File: src/rtl/lfsr_sat_counter.sv
// Saturating up-counter with synchronous clear; an increment in the same cycle as a clear yields 1.
// Latency 1 cycle from inc/clr to count; no backpressure.
module lfsr_sat_counter #(
  parameter int W = 16
) (
  input  logic         clk,
  input  logic         rst,
  input  logic         inc,
  input  logic         clr,
  output logic [W-1:0] count
);
  logic [W-1:0] count_q;

  always_ff @(posedge clk) begin
    if (rst) begin
      count_q <= '0;
    end else if (inc) begin
      if (clr)                count_q <= W'(1);
      else if (count_q != '1) count_q <= count_q + W'(1);
    end else if (clr) begin
      count_q <= '0;
    end
  end

  assign count = count_q;
endmodule

File: config.mk
export PLATFORM = asap7
export DESIGN_NAME = lfsr_sat_counter
export DESIGN_NICKNAME = d
export VERILOG_FILES = /design/src/rtl/lfsr_sat_counter.sv
export SDC_FILE = /design/constraint.sdc
export NUM_CORES = 1
export LEC_CHECK = 0
export BUFFER_PORTS_ARGS = -buffer_cell BUFx2_ASAP7_75t_R
export CORE_MARGIN = 1
export CORE_UTILIZATION = 55
export CORNER = TC
export DETAILED_ROUTE_END_ITERATION = 8
export GPL_TIMING_DRIVEN = 0
export PLACE_DENSITY = 0.84
export SYNTH_ARGS = -nofsm -noshare
export SYNTH_HDL_FRONTEND = slang
export SYNTH_SLANG_ARGS = --single-unit
File: constraint.sdc
# times in ps, capacitances in fF
create_clock -name clk -period 358 [get_ports clk]
set_clock_uncertainty 5 [all_clocks]
set_input_delay 17.9 -clock clk [delete_from_list [all_inputs] [get_ports clk]]
set_output_delay 17.9 -clock clk [all_outputs]
set_load 2 [all_outputs]
**Word level (Yosys, flattened, before mapping)**

Index checks and enable logic that the tools add are counted.

- Flip-flop bits (word level): 16
- Latch bits: 0
- RAM bits: 0
- Bits in read-only memories: 0
- Input bits: 4
- Output and inout bits: 16
- Logic and storage cells: 10
- Memories: 0

- Add/sub/neg operators: 1
- Multiply operators: 0
- Divide/modulo/power cells: 0
- Order comparisons: 0
- Equality and inequality tests: 1
- Shift-type cells: 0
- Mux-type cells: 4
- Bitwise logic cells: 0
- Reduce and logical (&&, ||, !) cells: 3

Operators with widths:

| operator | count |
|---|---|
| $mux W16 | 4 |
| $add A16 B1 Y16 const B | 1 |
| $ne A16 B16 Y1 const B | 1 |
| $reduce_bool A2 Y1 | 2 |
| $reduce_and A2 Y1 | 1 |

**Longest topological paths before layout**

Gate-level depths: netlist (run 1).

- Depth in word-level cells: 4
- Gate-level depth with buffers: 7

**Least setup slack after synthesis (run 1)**

No wires, ideal clock.

- Path type: register to register
- Start point: register count_q[0], in the netlist count[0]
- End point: register count_q[11], in the netlist count[11]
- Library setup time: 6.8 ps
- Arrival time: 260.8 ps
- Data required time: 346.2 ps
- Slack: 85.4 ps
- Stages on the path, launching flop included: 7
- Buffers on the path: 2
- Clock period less this slack: 272.6 ps
- Path through: DFFHQNx1 -> BUFx6f -> OR4x1 -> BUFx6f -> OR3x2 -> OR4x1 -> OA211x2

- Cells in the longest elaborated chain, start to end: 4
- Elaborated cells on any way between the ends: 7
- Classes of those cells: add/sub (1); eq/ne (1); mux (3); reduce/logical (2)

RTL lines:

| element | line | source |
|---|---|---|
| start: declaration | 12 | `logic [W-1:0] count_q;` |
| start signal: assignment | 19 | `else if (count_q != '1) count_q <= count_q + W'(1);` |
| $add A16 B1 Y16 | 19 |  |
| $mux W16 | 19 |  |
| $mux W16 | 18 | `if (clr) count_q <= W'(1);` |
| $mux W16 | 17 | `end else if (inc) begin` |

Parallel ways exist; a longest one is shown, timed or not. The select of a mux whose other input is x is not followed.
A chain may end at the register's enable or synchronous reset.

**Final worst setup path (run 1)**

Same ends and word-level chain as after synthesis.

==> results of run 1 <==
[area by class of cell]
type	instances	area [um2]	share of cell area, %
Buffer	7	0.6707	3.689
Clock buffer	3	0.2187	1.203
Inverter	21	0.9185	5.052
Multi-Input combinational cell	86	9.287	51.08
Sequential cell	16	4.666	25.66
Tap cell	38	1.108	6.095
Timing Repair Buffer	18	1.312	7.217
[per-stage QoR]
step,power (mW),util (%),setup slack [ps],instances,instance area (um2)
floorplan,0.06381,-,85.38,130,15.54
global placement,0.06584,66.85,74.97,186,17.96
CTS,0.08912,67.66,71.23,189,18.18
global route,0.09109,67.66,60.10,189,18.18
finish,0.08874,67.66,65.84,189,18.18
detailed placement,0.06596,66.85,76.25,186,17.96
[worst max path at each step]
stage                endpoint  cells past startpoint
floorplan           count[11]                      6
global placement    count[11]                      6
detailed placement  count[11]                      5
CTS                 count[11]                      7
global route        count[11]                      7
finish              count[11]                      7
[kinds of logic (layout without fill, tap and decap cells)]
logic type | count (synthesis) | count (layout) | synth area share, %
DFF | 16 | 16 | 30.02
buffers and inverters | 28 | 49 | 10.23
and+or+nand+nor | 44 | 44 | 28.14
AOI/OAI and AO/OA | 42 | 42 | 31.61
[power by group]
part | internal, mW | total [mW] | switching, mW
combinational | 0.00436 | 0.0105 | 0.00610
clock | 0.00874 | 0.0250 | 0.0162
sequential | 0.0529 | 0.0533 | 0.000358
[critical path: stages, from the launching register on]
cell and delay [ps]:
DFFHQNx1 57, BUFx6f 24, OR4x1 41, BUFx6f 24, NOR3x1 22, BUFx2 40
AOI211x1 32, OA211x2 39
[per-layer routing]
metal	GRT usage [%]	share of wire (%)	up-vias
M1	-	-	509
M2	16.28	34	716
M3	16.21	51	100
M4	2.437	11	15
M5	2.658	3.8	0
M6	0	0	0
M7	0	0	-
[Yosys cell counts]
| library cell | count | area, um2 |
|---|---|---|
| AND2x2 | 4 | 0.3499 |
| AND3x1 | 2 | 0.1750 |
| AND4x1 | 1 | 0.1021 |
| AO21x1 | 13 | 1.137 |
| AO32x1 | 4 | 0.4666 |
| AOI211x1 | 4 | 0.6998 |
| AOI221x1 | 2 | 0.4082 |
| BUFx2 | 4 | 0.2916 |
| BUFx3 | 1 | 0.08748 |
| BUFx6f | 2 | 0.2916 |
| DFFHQNx1 | 16 | 4.666 |
| INVx1 | 21 | 0.9185 |
| NAND2x1 | 3 | 0.2624 |
| NOR2x1 | 7 | 0.6124 |
| NOR3x1 | 4 | 0.6415 |
| OA211x2 | 8 | 0.9331 |
| OA21x2 | 8 | 0.8165 |
| OA31x2 | 1 | 0.2187 |
| OAI21x1 | 2 | 0.2333 |
| OR2x2 | 5 | 0.4374 |
| OR3x1 | 7 | 0.6124 |
| OR3x2 | 1 | 0.1021 |
| OR4x1 | 6 | 0.6124 |
| OR4x2 | 2 | 0.2333 |
| OR5x1 | 2 | 0.2333 |
==> flow_summary.toml, run 1 <==
[timing]
setup_tns_ps = 0
slew_viol_final = 0
rsz0062_at_grt = "false"
holdWs_ps = 3.068
achievable-frequency_mhz = 3423
finalCriticalPeriod_ps = 292.2
fin_crit_sh_pct = 81.61
timing_hold_violations_final = 0
worst_pin_slew_ps = 78.08
setup_viol = 0
max-slew-margin-rel_pct = 75.60

[global_route]
grt_max_degree = 11
grt_overflow = 0
track_usage_pct = 7.738
grt_pass1_vias = 1244
grt_pass1_wl_um = 528

[die]
core_area_um2 = 26.87
initial_core_util_pct = 57.84
dieHeight_um = 7.315
fp-row-count = 19
dieArea_um2 = 53.51
die_width_um = 7.315
ios = 20

[clock_network]
cts_tree = "built"
htreeDepth = 1
cts_resized = 0
hold_buffers = 0
clk_latency_ps = 44
cts_root_buf = "BUFx2"
cts_buffers = 3
cts.sinks = 16
cts_setup_buffers = 0
cts.clk_slew.worst_paths_ps = 28
clockBufferDepth = 2

[critical_path]
worstSetupPathType = "register to register"
critPathArrivalTime_ps = 327
critPathMaxFanout = 10
worstSetupStartpointType = "register"
crit_path_start = "count[0]"
r2r_slack_ps = 66
r2r_end = "count[11]"
reg2reg_depth = 7
end_kind = "register"
cp.required_ps = 393
timing.rr.start = "count[0]"

[detailed_routing]
vias_per_cell = 7.090
drtIter0Drc = 43
m2_length_um = 106
antenna_left = 0
vias = 1340
drc = 0
routed_wl_um = 315
post_drt_wl_per_cell_um = 1.667
drtPass1Iterations = 2
wl_m3_um = 162
dr_wl_m4_um = 34

[finish]
largest_reg_flops = 16
nets = 157
n_antenna_cell = 0
mostFrequentLayoutCells = "BUFx2, INVx1, DFFHQNx1, AO21x1"
syn_to_final_growth_pct = 16.98
num-fill-cells = 136
drive_gt1_share_pct = 37.75
final_common_cell = "BUFx2"

[synth]
syn-cell-area_um2 = 15.54
yosysWarnings = 1
seq_area_frac_synth_pct = 30.02
yosysUniqueCellTypes = 25
syn_area_per_cell_um2 = 0.1196
ys_seq_elements = 16
synthesis.nets = 134
synthCells = 130

[place]
gp_congestion = 0.4897
io_buffers = 18
dp_hpwl_um = 229.1

[hold_path]
min_path_cells = 3
hold_end = "count[4]"
hp-class = "input port to register"
hp-start = "rst"

[pwr]
ir_drop_mv = 2.005
p_leak_nw = 15.93
powerDensity_mw_per_mm2 = 4881

[flow_run]
max-cap-violations = 0

[status]
outcome = "complete, no violations"
No activity file was read; power rests on OpenSTA's default activity.
==> inputs of run 2 (changes only) <==
- clock period: 358 -> 300 ps (I/O delays scaled with it)
==> run 2 against run 1 <==
  * Register-to-register slack got worse by 56 ps
  * Critical endpoint unchanged
  * Design area rose by 0.40%
  * Worst hold slack gained 9.0 ps
  * Worst setup slack got worse by 56 ps
  * Die area did not move
  * Global-route usage hardly changed
  * Critical path depth did not move
  * Critical path type unchanged
  * Combinational power is 21% higher
  * Via count is 0.90% lower
  * Flip-flop and latch count unchanged
  * First-iteration DRC count rose by 2.3%
==> flow_summary.toml, run 2 (same netlist as run 1, synthesis figures left out) <==
[status]
outcome = "complete, no violations"

[pwr]
powerDensity_mw_per_mm2 = 5791
ir_drop_mv = 2.393
p_leak_nw = 16.00

[timing]
rsz0062_at_grt = "false"
achievable-frequency_mhz = 3446
max-slew-margin-rel_pct = 74.16
timing_hold_violations_final = 0
setup_tns_ps = 0
worst_pin_slew_ps = 82.70
finalCriticalPeriod_ps = 290.2
slew_viol_final = 0
setup_viol = 0
fin_crit_sh_pct = 96.74

[clock_network]
clockBufferDepth = 2
cts_buffers = 3
cts.sinks = 16
clk_latency_ps = 43
htreeDepth = 1
cts_setup_buffers = 0
cts_root_buf = "BUFx2"
cts.clk_slew.worst_paths_ps = 28
cts_tree = "built"

[place]
place_area_um2 = 17.96
post-place-cells = 186
io_buffers = 18
gp_congestion = 0.4897
dp_hpwl_um = 229.1

[critical_path]
worstSetupPathType = "register to register"
end_kind = "register"
critPathMaxFanout = 10
critPathArrivalTime_ps = 325
critPathSlowestCell = "DFFHQNx1"
cp.required_ps = 335
cp_cell_sequence = "BUFx6f > OR4x1 > BUFx6f > NOR3x1 > BUFx2 > AOI211x1 > OA211x2"
max_stage_delay_ps = 57
crit_top_cell = "BUFx6f"
worstSetupStartpointType = "register"

[global_route]
grt_max_degree = 11
grt_overflow = 0
grt_pass1_vias = 1247
grt_pass1_wl_um = 530
track_usage_pct = 7.752

[die]
dieHeight_um = 7.315
core_area_um2 = 26.87
dieArea_um2 = 53.51
fp-row-count = 19
ios = 20
die_width_um = 7.315
initial_core_util_pct = 57.84

[detailed_routing]
routed_wl_um = 315
post_drt_wl_per_cell_um = 1.658
vias = 1328
drtIter0Drc = 44
drc = 0
antenna_left = 0
drtPass1Iterations = 2
vias_per_cell = 6.989

[finish]
drive_gt1_share_pct = 38.16
multi_input_area_um2 = 9.287
mostFrequentLayoutCells = "BUFx2, INVx1, DFFHQNx1, AO21x1"
largest_reg_flops = 16
n_antenna_cell = 0
final_cells = 190
syn_to_final_growth_pct = 17.45
final_common_cell = "BUFx2"
seq_area_um2 = 4.666
design_area_um2 = 18.25
nets = 158
num-fill-cells = 136

[flow_run]
max-cap-violations = 0

[hold_path]
hp-class = "input port to register"
## run 2: changes by cell type in the layout (fill, tap and decap cells not counted), sizes merged
cell	delta
BUF	+1
## run 2: per-layer routing
layer | track usage, % | wire (um) | part of all wire, % | up-vias
M6 | 0 | 0 | 0 | 0
M4 | 2.437 | 31 | 9.8 | 14
M2 | 16.35 | 109 | 35 | 720
M5 | 2.658 | 12 | 3.8 | 0
M7 | 0 | 0 | 0 | -
M1 | - | - | - | 511
M3 | 16.21 | 163 | 52 | 83
## run 2: metrics by stage
stage | utilization (%) | power, mW | hold WS [ps] | setup WS (ps)
floorplan | - | 0.07615 | 22.15 | 27.38
global placement | 66.85 | 0.07857 | 50.43 | 16.97
detailed placement | 66.85 | 0.07871 | 51.38 | 18.25
CTS | 67.93 | 0.1066 | 10.41 | 13.23
global route | 67.93 | 0.1089 | 11.78 | 2.096
finish | 67.93 | 0.1057 | 12.08 | 9.774
## run 2: timing repair
item | CTS | global route
resized for setup | 0 | 0
hold buffers | 1 | 0
endpoints found under the hold margin | 1 | 0
## run 2: report_power, final
| group | internal, mW | switching, mW | total, mW |
|---|---|---|---|
| registers | 0.0632 | 0.000428 | 0.0636 |
| logic | 0.00537 | 0.00733 | 0.0127 |
| clock network | 0.0104 | 0.0190 | 0.0294 |
| total | 0.0790 | 0.0267 | 0.106 |
## run 2: path summary, 6_finish.rpt
check / from / endpoint / slack (ps) / cells past startpoint
worst max register to register: count[0] / count[11] / 10 / 7
worst min-delay path: clr / count[10] / 12 / 3
worst max-delay path: count[0] / count[11] / 10 / 7
worst min register to register: count[5] / count[5] / 58 / 1
## run 2: final cells by class
cell class	instances	area share, %
plain buffers	7	3.674
clock buffers	3	1.198
inverters	21	5.032
multi-input cells	86	50.88
flip-flops and latches	16	25.56
well taps	38	6.070
repair buffers	19	7.588
## run 2: worst max-delay path, delay by kind of cell, from the launching register on
kind | cells | cell delay (ps)
buf+inv | 3 | 88
flops | 1 | 57
compound gates | 2 | 71
simple gates | 2 | 63
==> inputs of run 3 (changes only) <==
- CTS_BUF_LIST: default -> BUFx8_ASAP7_75t_R
==> run 3 against run 2 <==
  * Cell count decreased by 0.53%
  * First-iteration DRC count shrank 48%
  * Maximum frequency increased by 0.48%
  * Worst setup slack better by 1.4 ps
  * Power up 24%
==> flow_summary.toml, run 3 (same netlist as run 1, synthesis figures left out) <==
[timing]
timing_hold_violations_final = 0
setup_slack_ps = 11.16
holdWs_ps = 5.490
fin_crit_sh_pct = 96.28
worst_pin_slew_ps = 78.19
setup_viol = 0
slew_viol_final = 0
setup_tns_ps = 0
rsz0062_at_grt = "false"
finalCriticalPeriod_ps = 288.8
achievable-frequency_mhz = 3462
max-slew-margin-rel_pct = 75.57

[critical_path]
critPathArrivalTime_ps = 323
r2r_slack_ps = 11
cp.required_ps = 335
worstSetupPathType = "register to register"
max_stage_delay_ps = 73
worstSetupStartpointType = "register"
cp_num_buf_inv = 2
end_kind = "register"
critPathMaxFanout = 10
critPathSlowestCell = "DFFHQNx1"
cp_cell_sequence = "OR4x1 > BUFx6f > NOR3x1 > BUFx2 > AOI211x1 > OA211x2"
cp_top_family = "flip-flops"
timing.rr.start = "count[1]"
r2r_end = "count[11]"
reg2reg_depth = 6

[place]
pre_cts_slack_ps = 18.25
io_buffers = 18
gp_congestion = 0.4897
dp_hpwl_um = 229.1

[pwr]
power.share.sequential_pct = 49.1
power_frac_comb_pct = 9.6
switchingPower_mw = 0.02801
powerDensity_mw_per_mm2 = 7102
p_sw_share_pct = 21.33
p_leak_nw = 16.44
clkPwrFrac_pct = 41.3
intPower_mw = 0.1033
ir_drop_mv = 3.616

[finish]
syn_to_final_growth_pct = 18.95
num-fill-cells = 138
final_common_cell = "BUFx2"
nets = 157
largest_reg_flops = 16
mostFrequentLayoutCells = "BUFx2, INVx1, DFFHQNx1, AO21x1"
drive_gt1_share_pct = 37.75
n_antenna_cell = 0

[global_route]
grt_max_degree = 11
track_usage_pct = 7.780
grt_pass1_vias = 1251
grt_overflow = 0
grt_pass1_wl_um = 534

[clock_network]
cts.sinks = 16
cts_tree = "built"
clk_latency_ps = 44
cts_root_buf = "BUFx8"
cts.clk_slew.worst_paths_ps = 14
clockBufferDepth = 2
cts_resized = 0
htreeDepth = 1
cts_setup_buffers = 0
cts_buffers = 3
hold_buffers = 0

[die]
die_width_um = 7.315
fp-row-count = 19
dieHeight_um = 7.315
dieArea_um2 = 53.51
ios = 20
core_area_um2 = 26.87
initial_core_util_pct = 57.84

[detailed_routing]
vias_per_cell = 6.799
post_drt_wl_per_cell_um = 1.693
antenna_left = 0
vias = 1285
drtIter0Drc = 23
drc = 0
routed_wl_um = 320
drtPass1Iterations = 3

[hold_path]
hp-start = "rst"
min_path_cells = 3
hp-class = "input port to register"
hold_end = "count[4]"

[status]
outcome = "complete, no violations"

[flow_run]
max-cap-violations = 0
[run 3: tightest hold or removal path: stages]
cell,delay (ps)
BUFx2,21
NOR2x1,11
AO21x1,20
[run 3: layer usage]
layer	up-vias	track usage (%)	wire, um
M4	14	2.437	31
M2	688	15.92	109
M7	-	0	0
M5	0	2.658	12
M3	74	16.71	166
M6	0	0	0
M1	509	-	-
[run 3: power groups by stage]
| stage | registers [mW] | clock network [mW] | logic [mW] |
|---|---|---|---|
| 5_1_grt | 0.0645 | 0.0568 | 0.0130 |
| 3_3_place_gp | 0.0663 | 0 | 0.0122 |
| 2_1_floorplan | 0.0663 | 0 | 0.00985 |
| 6_report | 0.0645 | 0.0542 | 0.0126 |
| 4_1_cts | 0.0645 | 0.0548 | 0.0125 |
| 3_5_place_dp | 0.0663 | 0 | 0.0124 |
[run 3: area by class of cell]
class | count | area [um2] | area share [%]
Tap cell | 38 | 1.108 | 5.994
Clock buffer | 3 | 0.5249 | 2.839
Inverter | 21 | 0.9185 | 4.968
Timing Repair Buffer | 18 | 1.312 | 7.098
Sequential cell | 16 | 4.666 | 25.24
Multi-Input combinational cell | 86 | 9.287 | 50.24
Buffer | 7 | 0.6707 | 3.628
[run 3: worst max-delay path by stage]
stage                        start   endpoint  slack, ps  cells after the start
after floorplan           count[0]  count[11]         27                      6
after global placement    count[1]  count[11]         17                      6
after detailed placement  count[1]  count[11]         18                      5
after CTS                 count[0]  count[11]         15                      7
after global routing      count[1]  count[11]          3                      6
final                     count[1]  count[11]         11                      6
[run 3: metrics by stage]
step           cell area, um2  utilization, %  total power [mW]  instances
3_5_place_dp            17.96           66.85           0.07871        186
4_1_cts                 18.49           68.80            0.1318        189
3_3_place_gp            17.96           66.85           0.07857        186
5_1_grt                 18.49           68.80            0.1343        189
2_1_floorplan           15.54               -           0.07615        130
6_report                18.49           68.80            0.1313        189
